[src/rtl/sp_ram_arbiter_if.sv]
// Bus bundle between the two core masters (instruction fetch, data/loader)
// and the single-port on-chip RAM. The arbiter takes the slave view; the
// surrounding core/RAM environment takes the master view.
interface sp_ram_arbiter_if #(
  parameter int ADDR_W = 32,
  parameter int DATA_W = 32
);
  logic              m0_req_i;
  logic              m0_gnt_o;
  logic              m0_rvalid_o;
  logic [ADDR_W-1:0] m0_addr_i;
  logic              m0_we_i;
  logic [DATA_W-1:0] m0_wdata_i;
  logic [DATA_W-1:0] m0_rdata_o;

  logic              m1_req_i;
  logic              m1_gnt_o;
  logic              m1_rvalid_o;
  logic [ADDR_W-1:0] m1_addr_i;
  logic              m1_we_i;
  logic [DATA_W-1:0] m1_wdata_i;
  logic [DATA_W-1:0] m1_rdata_o;

  logic              mem_req_o;
  logic              mem_gnt_i;
  logic              mem_rvalid_i;
  logic [ADDR_W-1:0] mem_addr_o;
  logic              mem_we_o;
  logic [DATA_W-1:0] mem_wdata_o;
  logic [DATA_W-1:0] mem_rdata_i;

  modport slave (
    input  m0_req_i, m0_addr_i, m0_we_i, m0_wdata_i,
    output m0_gnt_o, m0_rvalid_o, m0_rdata_o,
    input  m1_req_i, m1_addr_i, m1_we_i, m1_wdata_i,
    output m1_gnt_o, m1_rvalid_o, m1_rdata_o,
    output mem_req_o, mem_addr_o, mem_we_o, mem_wdata_o,
    input  mem_gnt_i, mem_rvalid_i, mem_rdata_i
  );

  modport master (
    output m0_req_i, m0_addr_i, m0_we_i, m0_wdata_i,
    input  m0_gnt_o, m0_rvalid_o, m0_rdata_o,
    output m1_req_i, m1_addr_i, m1_we_i, m1_wdata_i,
    input  m1_gnt_o, m1_rvalid_o, m1_rdata_o,
    input  mem_req_o, mem_addr_o, mem_we_o, mem_wdata_o,
    output mem_gnt_i, mem_rvalid_i, mem_rdata_i
  );
endinterface

[src/rtl/sp_ram_arbiter.sv]
// Two-master round-robin arbiter in front of the single-port RAM.
// Read data is captured in the grant cycle into a small response FIFO and
// handed back to the owning master when the RAM signals rvalid, so responses
// always return in grant order.
module sp_ram_arbiter #(
  parameter int ADDR_W = 32,
  parameter int DATA_W = 32,
  parameter int DEPTH  = 2
) (
  input  logic              clk,
  input  logic              rst,
  sp_ram_arbiter_if.slave   bus,
  output logic              err_o
);
  localparam int PTR_W = (DEPTH > 1) ? $clog2(DEPTH) : 1;
  localparam int CNT_W = $clog2(DEPTH) + 1;

  logic              r_prio;
  logic              r_startMask;
  logic              r_err;
  logic [PTR_W-1:0]  r_wrPtr;
  logic [PTR_W-1:0]  r_rdPtr;
  logic [CNT_W-1:0]  r_count;
  logic              r_fifoOwner [DEPTH];
  logic [DATA_W-1:0] r_fifoData  [DEPTH];

  logic              w_sel;
  logic              w_anyReq;
  logic              w_full;
  logic              w_empty;
  logic              w_memReq;
  logic              w_grant;
  logic              w_pop;
  logic              w_headOwner;
  logic [ADDR_W-1:0] w_addr;

  // Selection, request forwarding and response routing are all combinational
  // so a 1-cycle RAM sees one access per cycle.
  always_comb begin
    w_anyReq    = bus.m0_req_i | bus.m1_req_i;
    w_sel       = (bus.m0_req_i & bus.m1_req_i) ? r_prio : bus.m1_req_i;
    w_full      = (r_count == CNT_W'(DEPTH));
    w_empty     = (r_count == '0);
    w_memReq    = w_anyReq & ~w_full;
    w_grant     = w_memReq & bus.mem_gnt_i;
    w_pop       = bus.mem_rvalid_i & ~w_empty & ~rst;
    w_headOwner = r_fifoOwner[r_rdPtr];
    w_addr      = w_sel ? bus.m1_addr_i : bus.m0_addr_i;

    bus.mem_req_o   = w_memReq;
    bus.mem_addr_o  = w_addr;
    bus.mem_we_o    = w_sel ? bus.m1_we_i    : bus.m0_we_i;
    bus.mem_wdata_o = w_sel ? bus.m1_wdata_i : bus.m0_wdata_i;

    bus.m0_gnt_o    = w_grant & ~w_sel;
    bus.m1_gnt_o    = w_grant &  w_sel;
    bus.m0_rvalid_o = w_pop & ~w_headOwner;
    bus.m1_rvalid_o = w_pop &  w_headOwner;
    bus.m0_rdata_o  = r_fifoData[r_rdPtr];
    bus.m1_rdata_o  = r_fifoData[r_rdPtr];
  end

  // Round-robin pointer hands priority to the loser of each grant.
  always_ff @(posedge clk) begin
    if (rst) begin
      r_prio <= 1'b0;
    end else if (w_grant) begin
      r_prio <= ~w_sel;
    end
  end

  // Response FIFO: push {owner, rdata} on every grant, pop on every matched rvalid.
  always_ff @(posedge clk) begin
    if (rst) begin
      r_wrPtr <= '0;
      r_rdPtr <= '0;
      r_count <= '0;
    end else begin
      if (w_grant) begin
        r_fifoOwner[r_wrPtr] <= w_sel;
        r_fifoData[r_wrPtr]  <= bus.mem_rdata_i;
        r_wrPtr <= (r_wrPtr == PTR_W'(DEPTH - 1)) ? '0 : r_wrPtr + PTR_W'(1);
      end
      if (w_pop) begin
        r_rdPtr <= (r_rdPtr == PTR_W'(DEPTH - 1)) ? '0 : r_rdPtr + PTR_W'(1);
      end
      case ({w_grant, w_pop})
        2'b10:   r_count <= r_count + CNT_W'(1);
        2'b01:   r_count <= r_count - CNT_W'(1);
        default: r_count <= r_count;
      endcase
    end
  end

  // Sticky error on an rvalid with nothing outstanding; ignored in the first
  // cycle after reset so a response to a pre-reset access is harmless.
  always_ff @(posedge clk) begin
    if (rst) begin
      r_err       <= 1'b0;
      r_startMask <= 1'b1;
    end else begin
      r_startMask <= 1'b0;
      if (bus.mem_rvalid_i && w_empty && !r_startMask) begin
        r_err <= 1'b1;
      end
    end
  end

  assign err_o = r_err;

endmodule

[src/flat_wrapper.sv]
// flat-port wrapper written by rule: the top's interface ports become plain ports
module sp_ram_arbiter_flat 
#(
  parameter int ADDR_W = 32,
  parameter int DATA_W = 32,
  parameter int DEPTH  = 2
)
  (clk, rst, err_o, bus_m0_req_i, bus_m0_addr_i, bus_m0_we_i, bus_m0_wdata_i, bus_m0_gnt_o, bus_m0_rvalid_o, bus_m0_rdata_o, bus_m1_req_i, bus_m1_addr_i, bus_m1_we_i, bus_m1_wdata_i, bus_m1_gnt_o, bus_m1_rvalid_o, bus_m1_rdata_o, bus_mem_req_o, bus_mem_addr_o, bus_mem_we_o, bus_mem_wdata_o, bus_mem_gnt_i, bus_mem_rvalid_i, bus_mem_rdata_i);
  sp_ram_arbiter_if #(.ADDR_W(ADDR_W), .DATA_W(DATA_W)) bus_i ();
  input  logic clk;
  input  logic rst;
  output logic err_o;
  input wire logic [$bits(bus_i.m0_req_i)-1:0] bus_m0_req_i;
  input wire logic [$bits(bus_i.m0_addr_i)-1:0] bus_m0_addr_i;
  input wire logic [$bits(bus_i.m0_we_i)-1:0] bus_m0_we_i;
  input wire logic [$bits(bus_i.m0_wdata_i)-1:0] bus_m0_wdata_i;
  output wire logic [$bits(bus_i.m0_gnt_o)-1:0] bus_m0_gnt_o;
  output wire logic [$bits(bus_i.m0_rvalid_o)-1:0] bus_m0_rvalid_o;
  output wire logic [$bits(bus_i.m0_rdata_o)-1:0] bus_m0_rdata_o;
  input wire logic [$bits(bus_i.m1_req_i)-1:0] bus_m1_req_i;
  input wire logic [$bits(bus_i.m1_addr_i)-1:0] bus_m1_addr_i;
  input wire logic [$bits(bus_i.m1_we_i)-1:0] bus_m1_we_i;
  input wire logic [$bits(bus_i.m1_wdata_i)-1:0] bus_m1_wdata_i;
  output wire logic [$bits(bus_i.m1_gnt_o)-1:0] bus_m1_gnt_o;
  output wire logic [$bits(bus_i.m1_rvalid_o)-1:0] bus_m1_rvalid_o;
  output wire logic [$bits(bus_i.m1_rdata_o)-1:0] bus_m1_rdata_o;
  output wire logic [$bits(bus_i.mem_req_o)-1:0] bus_mem_req_o;
  output wire logic [$bits(bus_i.mem_addr_o)-1:0] bus_mem_addr_o;
  output wire logic [$bits(bus_i.mem_we_o)-1:0] bus_mem_we_o;
  output wire logic [$bits(bus_i.mem_wdata_o)-1:0] bus_mem_wdata_o;
  input wire logic [$bits(bus_i.mem_gnt_i)-1:0] bus_mem_gnt_i;
  input wire logic [$bits(bus_i.mem_rvalid_i)-1:0] bus_mem_rvalid_i;
  input wire logic [$bits(bus_i.mem_rdata_i)-1:0] bus_mem_rdata_i;
  assign bus_i.m0_req_i = bus_m0_req_i;
  assign bus_i.m0_addr_i = bus_m0_addr_i;
  assign bus_i.m0_we_i = bus_m0_we_i;
  assign bus_i.m0_wdata_i = bus_m0_wdata_i;
  assign bus_m0_gnt_o = bus_i.m0_gnt_o;
  assign bus_m0_rvalid_o = bus_i.m0_rvalid_o;
  assign bus_m0_rdata_o = bus_i.m0_rdata_o;
  assign bus_i.m1_req_i = bus_m1_req_i;
  assign bus_i.m1_addr_i = bus_m1_addr_i;
  assign bus_i.m1_we_i = bus_m1_we_i;
  assign bus_i.m1_wdata_i = bus_m1_wdata_i;
  assign bus_m1_gnt_o = bus_i.m1_gnt_o;
  assign bus_m1_rvalid_o = bus_i.m1_rvalid_o;
  assign bus_m1_rdata_o = bus_i.m1_rdata_o;
  assign bus_mem_req_o = bus_i.mem_req_o;
  assign bus_mem_addr_o = bus_i.mem_addr_o;
  assign bus_mem_we_o = bus_i.mem_we_o;
  assign bus_mem_wdata_o = bus_i.mem_wdata_o;
  assign bus_i.mem_gnt_i = bus_mem_gnt_i;
  assign bus_i.mem_rvalid_i = bus_mem_rvalid_i;
  assign bus_i.mem_rdata_i = bus_mem_rdata_i;
  sp_ram_arbiter #(.ADDR_W(ADDR_W), .DATA_W(DATA_W), .DEPTH(DEPTH)) u_core (.clk(clk), .rst(rst), .bus(bus_i), .err_o(err_o));
endmodule
[config.mk]
export PLATFORM = ihp-sg13g2
export DESIGN_NAME = sp_ram_arbiter_flat
export DESIGN_NICKNAME = d
export VERILOG_FILES = /design/src/rtl/sp_ram_arbiter_if.sv /design/src/rtl/sp_ram_arbiter.sv /design/src/flat_wrapper.sv
export SDC_FILE = /design/constraint.sdc
export NUM_CORES = 1
export LEC_CHECK = 0
export BUFFER_PORTS_ARGS = -buffer_cell sg13g2_buf_2
export CORE_UTILIZATION = 35
export CTS_BUF_LIST = sg13g2_buf_2 sg13g2_buf_4 sg13g2_buf_8
export CTS_CLUSTER_SIZE = 4
export DETAILED_ROUTE_END_ITERATION = 10
export PLACE_DENSITY = 0.63
export SETUP_SLACK_MARGIN = 0.05
export SYNTH_ARGS = -nofsm -noshare
export SYNTH_HDL_FRONTEND = slang
export SYNTH_SLANG_ARGS = --single-unit
[constraint.sdc]
create_clock -name clk -period 2.8 [get_ports clk]
set_clock_uncertainty 0.15 [all_clocks]
set_input_delay 0.56 -clock clk [delete_from_list [all_inputs] [get_ports clk]]
set_output_delay 0.56 -clock clk [all_outputs]
set_load 0.02 [all_outputs]
==> results by group, run 1 <==
STA
  – Setup TNS: 0 ps
  – Final Hold Vio Count: 0
  – Slew HR: 83.07%
  – Unrepaired setup endpoints after global routing: false
  – Final-report max-slew violation count: 0
  – Crit share post-route: 79.19%
  – Pins over their fanout limit: 1
  – Final setup violation count: 0
  – Fmax: 451.0 MHz
  – Hold WS: 141.9 ps
  – Least-Margin Pin Slew: 424.5 ps
  – Post-layout min period: 2217 ps

Power
  – Cell area power density: 332.9 mW/mm2
  – Sw Pwr: 861.9 uW
  – Sw frac: 23.73%
  – Int Power: 2.770 mW
  – Worst IR Drop VDD: 4.052 mV
  – Leak: 713.1 nW
  – Clock share of power: 20.3%
  – Sequential share of power: 52.2%
  – Comb power frac: 27.5%

Critical path
  – Crit path DAT: 1510 ps
  – Startpoint types: primary input
  – Worst-path maximum fanout: 8
  – Critical Path RT: 2090 ps
  – Critical path type: primary input to primary output
  – Reg-to-Reg Start: u_core.r_count[0]$_SDFFE_PP0P_
  – CP Capture Type: primary output
  – Crit path from: bus_m0_req_i

Placed design
  – DP Cell Count: 687
  – Number of buffers added on ports: 302
  – Final GP Congestion: 0.5458
  – Dpl hpwl: 19.35 mm

Route
  – Drt initial violations: 136
  – First-pass detailed-route iteration total: 4
  – Post-route ant nets: 0
  – Via density: 5.004
  – Via count: 3,553
  – Residual DRC: 0
  – Avg WL per Cell: 31.34 um
  – WL final: 22.25 mm

Synthesis
  – Commonest cells post-synth: mux2_1, dfrbpq_1, buf_1
  – Simple-gate share of the synthesized area: 3.327%
  – Ys flop type: dfrbpq_1
  – Synthesis warning total: 1
  – Cell with the most instances after synthesis: mux2_1
  – Top cells by area, synth: dfrbpq_1, mux2_1, buf_1
  – Mux contribution to synthesized area: 39.33%
  – Register area share after synthesis: 47.82%
  – XOR/XNOR Fraction of Synth Area: 0.1915%
  – Main combinational cell family by area after synthesis: multiplexers
  – Mapped Cells: 337
  – Yosys cell types: 26
  – Mapped cell area: 0.007581 mm2
  – Synth top area share: 47.82%
  – Syn_area_per_cell: 22.49 um2
  – Compound-Gate Fraction of Synth Area: 0.9808%
  – Synth area leader: dfrbpq_1
  – Synth Register Bits: 74

Status
  – Status: finished, violations left
  – Violations in the final reports: fanout limit

Min path
  – Worst Hold Class: flip-flop to flip-flop
  – HP Start: u_core.r_fifoOwner[0]$_DFFE_PP_

Cells and area
  – Area Growth Syn to Fin: 43.94%
  – Layout Cells excl Fill: 710
  – Share of layout cells above drive strength 1: 46.20%
  – Area of the multi-input gates: 0.003322 mm2
  – Filler cells: 1,207
  – Reg area: 0.003625 mm2
  – Nets: 874
  – ANT cells: 0

Floorplan
  – I/O pin count: 303
  – Core Rows: 38
  – Die W: 182.2 um
  – TAP cells: 0
  – Core area: 0.02110 mm2
  – Die height: 182.2 um
  – Starting Density: 35.93%
  – Full die area: 0.03319 mm2

GRT
  – Largest net degree at the start of global routing: 17
  – Vias in the first global route: 3,975
  – Initial antenna violation count: 0
  – First-pass GRT wire length: 32.40 mm
  – GRT Total Usage: 8.921%
  – Grt ovf: 0

Clock tree
  – Worst skew pair latency: 220 ps
  – Post-CTS setup buffer count: 0
  – CTS-repair resized insts: 0
  – H-tree depth: 4
  – Clock slew at reported path FFs: 30 ps
  – Buffers from clock root to sink, at most: 2
  – CTS root buf: buf_8
  – CTS tree: done
  – Num CTS Buffers: 17
  – Cts hold-fix bufs: 0
  – Clock Sinks: 74

Run
  – Max-cap violations: 0
through the flow:
stage                     utilization [%]  instance area (um2)  power (mW)  setup slack, ps
after global placement              49.66                10480       2.899            597.5
after detailed placement            49.66                10480       2.920            581.0
after floorplan                         -                 8110       2.544            817.6
after global routing                51.72                10910       3.806            470.0
final                               51.72                10910       3.632            582.7
after CTS                           51.72                10910       3.677            574.8
power by group through the flow:
stage | clock network (mW) | registers (mW) | logic (mW)
final | 0.738 | 1.90 | 0.999
after global routing | 0.808 | 1.92 | 1.08
after CTS | 0.763 | 1.90 | 1.01
after detailed placement | 0 | 1.91 | 1.01
after global placement | 0 | 1.90 | 0.997
after floorplan | 0 | 1.88 | 0.667
routing by layer:
| metal | global-route usage, % | part of all wire [%] | wire [um] |
|---|---|---|---|
| Metal4 | 0 | 1.1 | 235 |
| Metal2 | 24.91 | 61 | 13670 |
| Metal3 | 12.25 | 38 | 8351 |
| Metal5 | 0 | 0 | 0 |
state kept, by name, summed over array words and instances (netlist names), named ones only:
signal              flops
u_core.r_prio           1
u_core.r_fifoOwner      2
u_core.err_o            1
u_core.r_wrPtr          1
u_core.r_rdPtr          1
u_core.r_count          2
u_core.r_startMask      1
u_core.r_fifoData      64
logic make-up (layout without fill, tap and decap cells):
group | count (synthesis) | in the layout
xor+xnor | 1 | 1
other cells | 1 | 74
mux | 164 | 164
buf+inv | 60 | 360
simple gates | 29 | 29
flops | 74 | 74
compound gates | 8 | 8
worst max-delay path, stage by stage:
cell	delay, ps
buf_2	60
inv_1	30
o21ai_1	90
buf_1	190
buf_1	250
mux2_1	220
buf_2	110
layout make-up:
| cell class | count | area share, % |
|---|---|---|
| tie cells | 74 | 4.922 |
| repair buffers | 333 | 27.24 |
| clock buffers | 17 | 3.675 |
| inverters | 4 | 0.1995 |
| multi-input cells | 202 | 30.45 |
| flip-flops and latches | 74 | 33.22 |
| clock inverters | 6 | 0.2993 |
path summary, 6_finish.rpt:
| check | depth (start not counted) | slack, ps | end |
|---|---|---|---|
| min reg2reg | 2 | 140 | u_core.r_fifoOwner[0]$_DFFE_PP_ |
| max | 7 | 580 | bus_mem_addr_o[1] |
| min | 2 | 140 | u_core.r_fifoOwner[0]$_DFFE_PP_ |
| max reg2reg | 6 | 1110 | u_core.r_fifoData[1][10]$_DFFE_PP_ |
layout by cell type (no fill, tap or decap), types with 4 or more instances in the layout:
cell	n
nor2_1	10
buf_1	27
inv_1	10
buf_2	306
dfrbpq_1	74
tiehi	74
mux2_1	161
o21ai_1	4
buf_8	17
(Power assumes the default switching activity.)
==> run 2: changes to the inputs <==
- ABC_AREA: default -> 1
- PLACE_DENSITY: 0.63 -> 0.62
- clock period: 2.8 -> 2.3 ns (I/O delays scaled with it)
==> run 2 against run 1 <==
Against the previous run: the flow still finishes with violations (fanout limit); routed wire length grew 2.2%; final area increased by 1.4%; die area up 1.3%; via count grew 16%; sequential cell count is the same; global-route usage decreased by 0.060 points; utilization grew 0.40 points; sequential power increased by 40%; setup slack worse by 330 ps; critical path type unchanged; critical endpoint is now bus_mem_wdata_o[5].
==> results by group, run 2 <==
Route
  – Avg WL per Cell: 27.65 um
  – Via count: 4,120
  – Metal3 Wirelength: 9.060 mm
  – Post-route ant nets: 0
  – Via density: 5.006
  – Residual DRC: 0
  – Drt initial violations: 140
  – Metal2 Wirelength: 13.32 mm
  – First-pass detailed-route iteration total: 4
  – WL final: 22.75 mm
  – Metal4 WL post-DR: 373 um

Placed design
  – Final GP Congestion: 0.5820
  – Number of buffers added on ports: 302
  – DP Area: 0.01063 mm2
  – Dpl hpwl: 19.84 mm

STA
  – Slew HR: 86.29%
  – Final-report max-slew violation count: 0
  – Crit share post-route: 88.99%
  – Unrepaired setup endpoints after global routing: false
  – Setup TNS: 0 ps
  – Least-Margin Pin Slew: 343.8 ps
  – Final Hold Vio Count: 0
  – Pins over their fanout limit: 1
  – Final setup violation count: 0
  – Post-layout min period: 2047 ps
  – Fmax: 488.6 MHz

Cells and area
  – Area of the multi-input gates: 0.003202 mm2
  – Max FFs per register: 64
  – Nets: 987
  – Largest regs: u_core.r_fifoData (64), u_core.r_count (2), u_core.r_fifoOwner (2)
  – Filler cells: 1,231
  – Layout Utilization: 52.12%
  – Reg area: 0.003625 mm2
  – Area Growth Syn to Fin: 43.77%
  – Final instance area: 0.01107 mm2
  – ANT cells: 0
  – Commonest non-fill, non-tap cell in the layout: buf_2
  – Most frequent cells in the layout: buf_2, mux2_1, nand2_1, dfrbpq_1, tiehi
  – Reg with most FFs: u_core.r_fifoData
  – Share of layout cells above drive strength 1: 40.10%

Min path
  – Worst Hold Class: flip-flop to flip-flop

Floorplan
  – Full die area: 0.03360 mm2
  – TAP cells: 0
  – I/O pin count: 303
  – Die W: 183.3 um
  – Core Rows: 38
  – Core area: 0.02124 mm2
  – Starting Density: 36.25%
  – Die height: 183.3 um

Clock tree
  – Post-CTS setup buffer count: 0
  – CTS tree: done
  – Num CTS Buffers: 17
  – H-tree depth: 4
  – Worst skew pair latency: 220 ps
  – Buffers from clock root to sink, at most: 2
  – CTS-repair resized insts: 0
  – Clock slew at reported path FFs: 30 ps
  – Cts hold-fix bufs: 0
  – Clock Sinks: 74
  – CTS root buf: buf_8

Critical path
  – CP Capture Type: primary output
  – Reg2reg path depth: 8
  – CP endpoint: bus_mem_wdata_o[5]
  – CP max-delay cell: buf_1
  – Crit path depth: 7
  – Critical path type: primary input to primary output
  – Crit path DAT: 1440 ps
  – Startpoint types: primary input
  – Critical path, cell by cell: buf_2 -> inv_1 -> o21ai_1 -> buf_1 -> buf_1 -> mux2_1 -> buf_2
  – Worst path top cell family by delay: buffers and inverters
  – R2R Setup Slk: 820 ps
  – Worst-path maximum fanout: 8
  – Bufs and invs on worst path: 5
  – Reg-to-Reg Start: u_core.r_count[1]$_SDFFE_PP0P_
  – RR Endpoint: u_core.r_fifoData[1][6]$_DFFE_PP_
  – Crit path from: bus_m0_req_i
  – Worst path max stage delay: 250 ps
  – Critical Path RT: 1690 ps

GRT
  – First-pass GRT wire length: 32.70 mm
  – Initial antenna violation count: 0
  – Vias in the first global route: 4,403
  – Grt ovf: 0
  – Largest net degree at the start of global routing: 17
  – GRT Total Usage: 8.861%

Synthesis
  – Ys flop type: dfrbpq_1
  – Synth area leader: dfrbpq_1
  – Synth top area share: 47.09%
  – Yosys cell types: 23
  – Synth Register Bits: 74
  – Mapped Cells: 446
  – Register area share after synthesis: 47.09%
  – Cell with the most instances after synthesis: mux2_1
  – Synthesis warning total: 1
  – Commonest cells post-synth: mux2_1, nand2_1, dfrbpq_1
  – Syn_area_per_cell: 17.26 um2
  – Mapped cell area: 0.007698 mm2
  – Top cells by area, synth: dfrbpq_1, mux2_1, o21ai_1

Status
  – Violations in the final reports: fanout limit
  – Status: finished, violations left

Run
  – Max-cap violations: 0

Power
  – Cell area power density: 502.2 mW/mm2
  – Worst IR Drop VDD: 7.683 mV
  – Leak: 708.0 nW
  – Total power draw: 5.558 mW
[run 2: changes by cell type in the layout (fill, tap and decap cells not counted), sizes merged, moves of 2 or more]
cell | before | now
nand2 | 3 | 75
mux2 | 164 | 97
o21ai | 4 | 68
inv | 10 | 46
buf | 350 | 359
nand3 | 1 | 5
and2 | 3 | 1
nand3b | 0 | 2
nor2b | 3 | 1
nor4 | 2 | 0
[run 2: power breakdown]
group / internal (mW) / switching [mW]
sequential: 2.48 / 0.180
combinational: 0.900 / 1.10
clock: 0.545 / 0.348
[run 2: cell type report]
cell class	instances	share of cell area (%)
flip-flops and latches	74	32.75
multi-input cells	270	28.93
repair buffers	342	27.56
tie cells	74	4.852
clock buffers	17	3.623
inverters	40	1.984
clock inverters	6	0.2951
[run 2: metrics by stage]
stage / hold WS (ps) / setup WS (ps) / instances
after CTS: 139.7 / 247.8 / 823
after global placement: 126.7 / 302.7 / 800
after global routing: 147.2 / 190.9 / 823
final: 135.9 / 253.2 / 823
after detailed placement: 130.7 / 259.1 / 800
after floorplan: 115.4 / 599.6 / 519
[run 2: worst min path at each step]
stage                                  startpoint                                 end  slack (ps)  cells after the start
6_report       u_core.r_fifoData[1][12]$_DFFE_PP_  u_core.r_fifoData[1][12]$_DFFE_PP_         140                      2
3_5_place_dp    u_core.r_fifoData[0][8]$_DFFE_PP_   u_core.r_fifoData[0][8]$_DFFE_PP_         130                      2
4_1_cts         u_core.r_fifoData[0][8]$_DFFE_PP_   u_core.r_fifoData[0][8]$_DFFE_PP_         140                      2
2_1_floorplan     u_core.r_fifoOwner[1]$_DFFE_PP_     u_core.r_fifoOwner[1]$_DFFE_PP_         120                      2
5_1_grt           u_core.r_fifoOwner[1]$_DFFE_PP_     u_core.r_fifoOwner[1]$_DFFE_PP_         150                      2
3_3_place_gp   u_core.r_fifoData[1][23]$_DFFE_PP_  u_core.r_fifoData[1][23]$_DFFE_PP_         130                      2
[run 2: layer usage]
| layer | vias up | track usage (%) | part of all wire, % |
|---|---|---|---|
| Metal1 | 2176 | - | - |
| Metal2 | 1875 | 23.47 | 59 |
| Metal3 | 69 | 13.12 | 40 |
| Metal4 | 0 | 0 | 1.6 |
| Metal5 | - | 0 | 0 |
[run 2: cells by family (layout without fill, tap and decap cells)]
group / Yosys count / count (layout) / share of synthesized area (%)
XOR/XNOR: 2 / 2 / 0.3771
buffers and inverters: 101 / 405 / 11.22
flip-flops: 74 / 74 / 47.09
AND/OR/NAND/NOR: 100 / 100 / 9.993
multiplexers: 97 / 97 / 22.86
AO/OA/AOI/OAI: 71 / 71 / 8.367
other: 1 / 74 / 0.09427
[run 2: tightest hold or removal path: cells and delay by family, from the launching register on]
kind	cells	cell delay (ps)
AO/OA/AOI/OAI	1	40
flip-flops	1	180
AND/OR/NAND/NOR	1	40
==> run 3: changes to the inputs <==
- ABC_AREA: 1 -> default
- PLACE_DENSITY: 0.62 -> 0.63
==> run 3 against run 2 <==
Against the previous run: the flow still finishes with violations (fanout limit); utilization shrank 0.26 points; cell count fell by 14%; die area decreased by 1.2%; routed wire length shrank 2.9%; first-iteration DRC count shrank 14%; count of clock-buffer cells in the layout unchanged; power is 21% lower; largest cell class unchanged.
==> results by group, run 3 (same netlist as run 1, synthesis figures left out) <==
Min path
  – Worst Hold Class: flip-flop to flip-flop
  – Hold Path Cell Cnt: 2

Critical path
  – CP Capture Type: primary output
  – Critical Path RT: 1690 ps
  – Critical path type: primary input to primary output
  – Worst-path maximum fanout: 8
  – RR Endpoint: u_core.r_fifoData[1][5]$_DFFE_PP_
  – Reg2reg path depth: 6
  – CP endpoint: bus_mem_addr_o[21]
  – R2R Setup Slk: 740 ps
  – Crit path from: bus_m0_req_i
  – Crit path DAT: 1420 ps
  – Startpoint types: primary input
  – Reg-to-Reg Start: u_core.r_count[0]$_SDFFE_PP0P_

Placed design
  – Setup slack at placement: 272.6 ps
  – Final GP Congestion: 0.5912
  – DP Area: 0.01051 mm2
  – DP Cell Count: 688
  – Dpl hpwl: 19.36 mm
  – Number of buffers added on ports: 302

STA
  – Hold WS: 138.6 ps
  – Least-Margin Pin Slew: 244.3 ps
  – Unrepaired setup endpoints after global routing: false
  – Post-route setup slack: 273.5 ps
  – Final Hold Vio Count: 0
  – Final setup violation count: 0
  – Pins over their fanout limit: 1
  – Crit share post-route: 88.11%
  – Setup TNS: 0 ps
  – Post-layout min period: 2027 ps
  – Slew HR: 90.26%
  – Final-report max-slew violation count: 0
  – Fmax: 493.5 MHz

Route
  – Drt initial violations: 121
  – Post-route ant nets: 0
  – First-pass detailed-route iteration total: 4
  – Via count: 3,581
  – WL final: 22.09 mm
  – Residual DRC: 0
  – Avg WL per Cell: 31.06 um
  – Via density: 5.037

Floorplan
  – Die W: 182.2 um
  – Die height: 182.2 um
  – Core Rows: 38
  – I/O pin count: 303
  – Core area: 0.02110 mm2
  – Full die area: 0.03319 mm2
  – TAP cells: 0
  – Starting Density: 35.93%

Cells and area
  – Layout Utilization: 51.86%
  – Max FFs per register: 64
  – ANT cells: 0
  – Largest regs: u_core.r_fifoData (64), u_core.r_count (2), u_core.r_fifoOwner (2)
  – Layout Cells excl Fill: 711
  – Commonest non-fill, non-tap cell in the layout: buf_2
  – Final instance area: 0.01094 mm2
  – Area Growth Syn to Fin: 44.33%
  – Most frequent cells in the layout: buf_2, mux2_1, dfrbpq_1, tiehi, buf_1
  – Share of layout cells above drive strength 1: 46.69%
  – Nets: 875
  – Reg with most FFs: u_core.r_fifoData

GRT
  – Initial antenna violation count: 0
  – Vias in the first global route: 3,855
  – Grt ovf: 0
  – First-pass GRT wire length: 31.56 mm
  – GRT Total Usage: 8.735%
  – Largest net degree at the start of global routing: 17

Clock tree
  – Num CTS Buffers: 17
  – Clock Sinks: 74
  – Worst skew pair latency: 220 ps
  – Clock slew at reported path FFs: 30 ps
  – Post-CTS setup buffer count: 0
  – CTS tree: done
  – CTS root buf: buf_8
  – Cts hold-fix bufs: 0
  – CTS-repair resized insts: 0
  – H-tree depth: 4
  – Buffers from clock root to sink, at most: 2

Power
  – Worst IR Drop VDD: 4.275 mV
  – Cell area power density: 403.6 mW/mm2
  – Leak: 710.0 nW
  – Total power draw: 4.416 mW

Run
  – Max-cap violations: 0

Status
  – Violations in the final reports: fanout limit
  – Status: finished, violations left
[run 3: cell count changes in the layout (fill, tap and decap cells not counted), sizes merged, moves of 2 or more]
cell | before | now
nand2 | 75 | 3
mux2 | 97 | 164
o21ai | 68 | 4
inv | 46 | 10
buf | 359 | 351
nand3 | 5 | 1
and2 | 1 | 3
nand3b | 2 | 0
nor2b | 1 | 3
nor4 | 0 | 2
[run 3: layout make-up]
class,instances,area (um2)
fill,1215,10160
sequential,74,3625
multi-input combinational,202,3322
timing repair buffer,334,3001
tie,74,537.1
clock buffer,17,401.0
clock inverter,6,32.66
inverter,4,21.77
[run 3: how the worst min path moves through the flow]
stage                                     from                               to  slack [ps]
6_report       u_core.r_fifoOwner[0]$_DFFE_PP_  u_core.r_fifoOwner[0]$_DFFE_PP_         140
5_1_grt        u_core.r_fifoOwner[0]$_DFFE_PP_  u_core.r_fifoOwner[0]$_DFFE_PP_         150
4_1_cts        u_core.r_fifoOwner[0]$_DFFE_PP_  u_core.r_fifoOwner[0]$_DFFE_PP_         150
2_1_floorplan  u_core.r_fifoOwner[0]$_DFFE_PP_  u_core.r_fifoOwner[0]$_DFFE_PP_         110
3_5_place_dp   u_core.r_fifoOwner[0]$_DFFE_PP_  u_core.r_fifoOwner[0]$_DFFE_PP_         140
3_3_place_gp         u_core.err_o$_SDFFE_PP0P_        u_core.err_o$_SDFFE_PP0P_         130
[run 3: power by group]
part / switching, mW / total (mW) / internal, mW
Combinational: 0.581 / 1.21 / 0.633
Clock: 0.344 / 0.889 / 0.545
Sequential: 0.116 / 2.31 / 2.20
[run 3: critical path, stage by stage]
cell,delay (ps)
buf_2,60
inv_1,30
o21ai_1,130
buf_2,170
buf_1,230
mux2_1,220
buf_2,110
[run 3: layer usage]
layer / up-vias / GRT usage [%] / wire, um
Metal1: 1888 / - / -
Metal2: 1641 / 23.75 / 13280
Metal3: 50 / 12.35 / 8360
Metal4: 2 / 0.1756 / 441
Metal5: - / 0 / 1
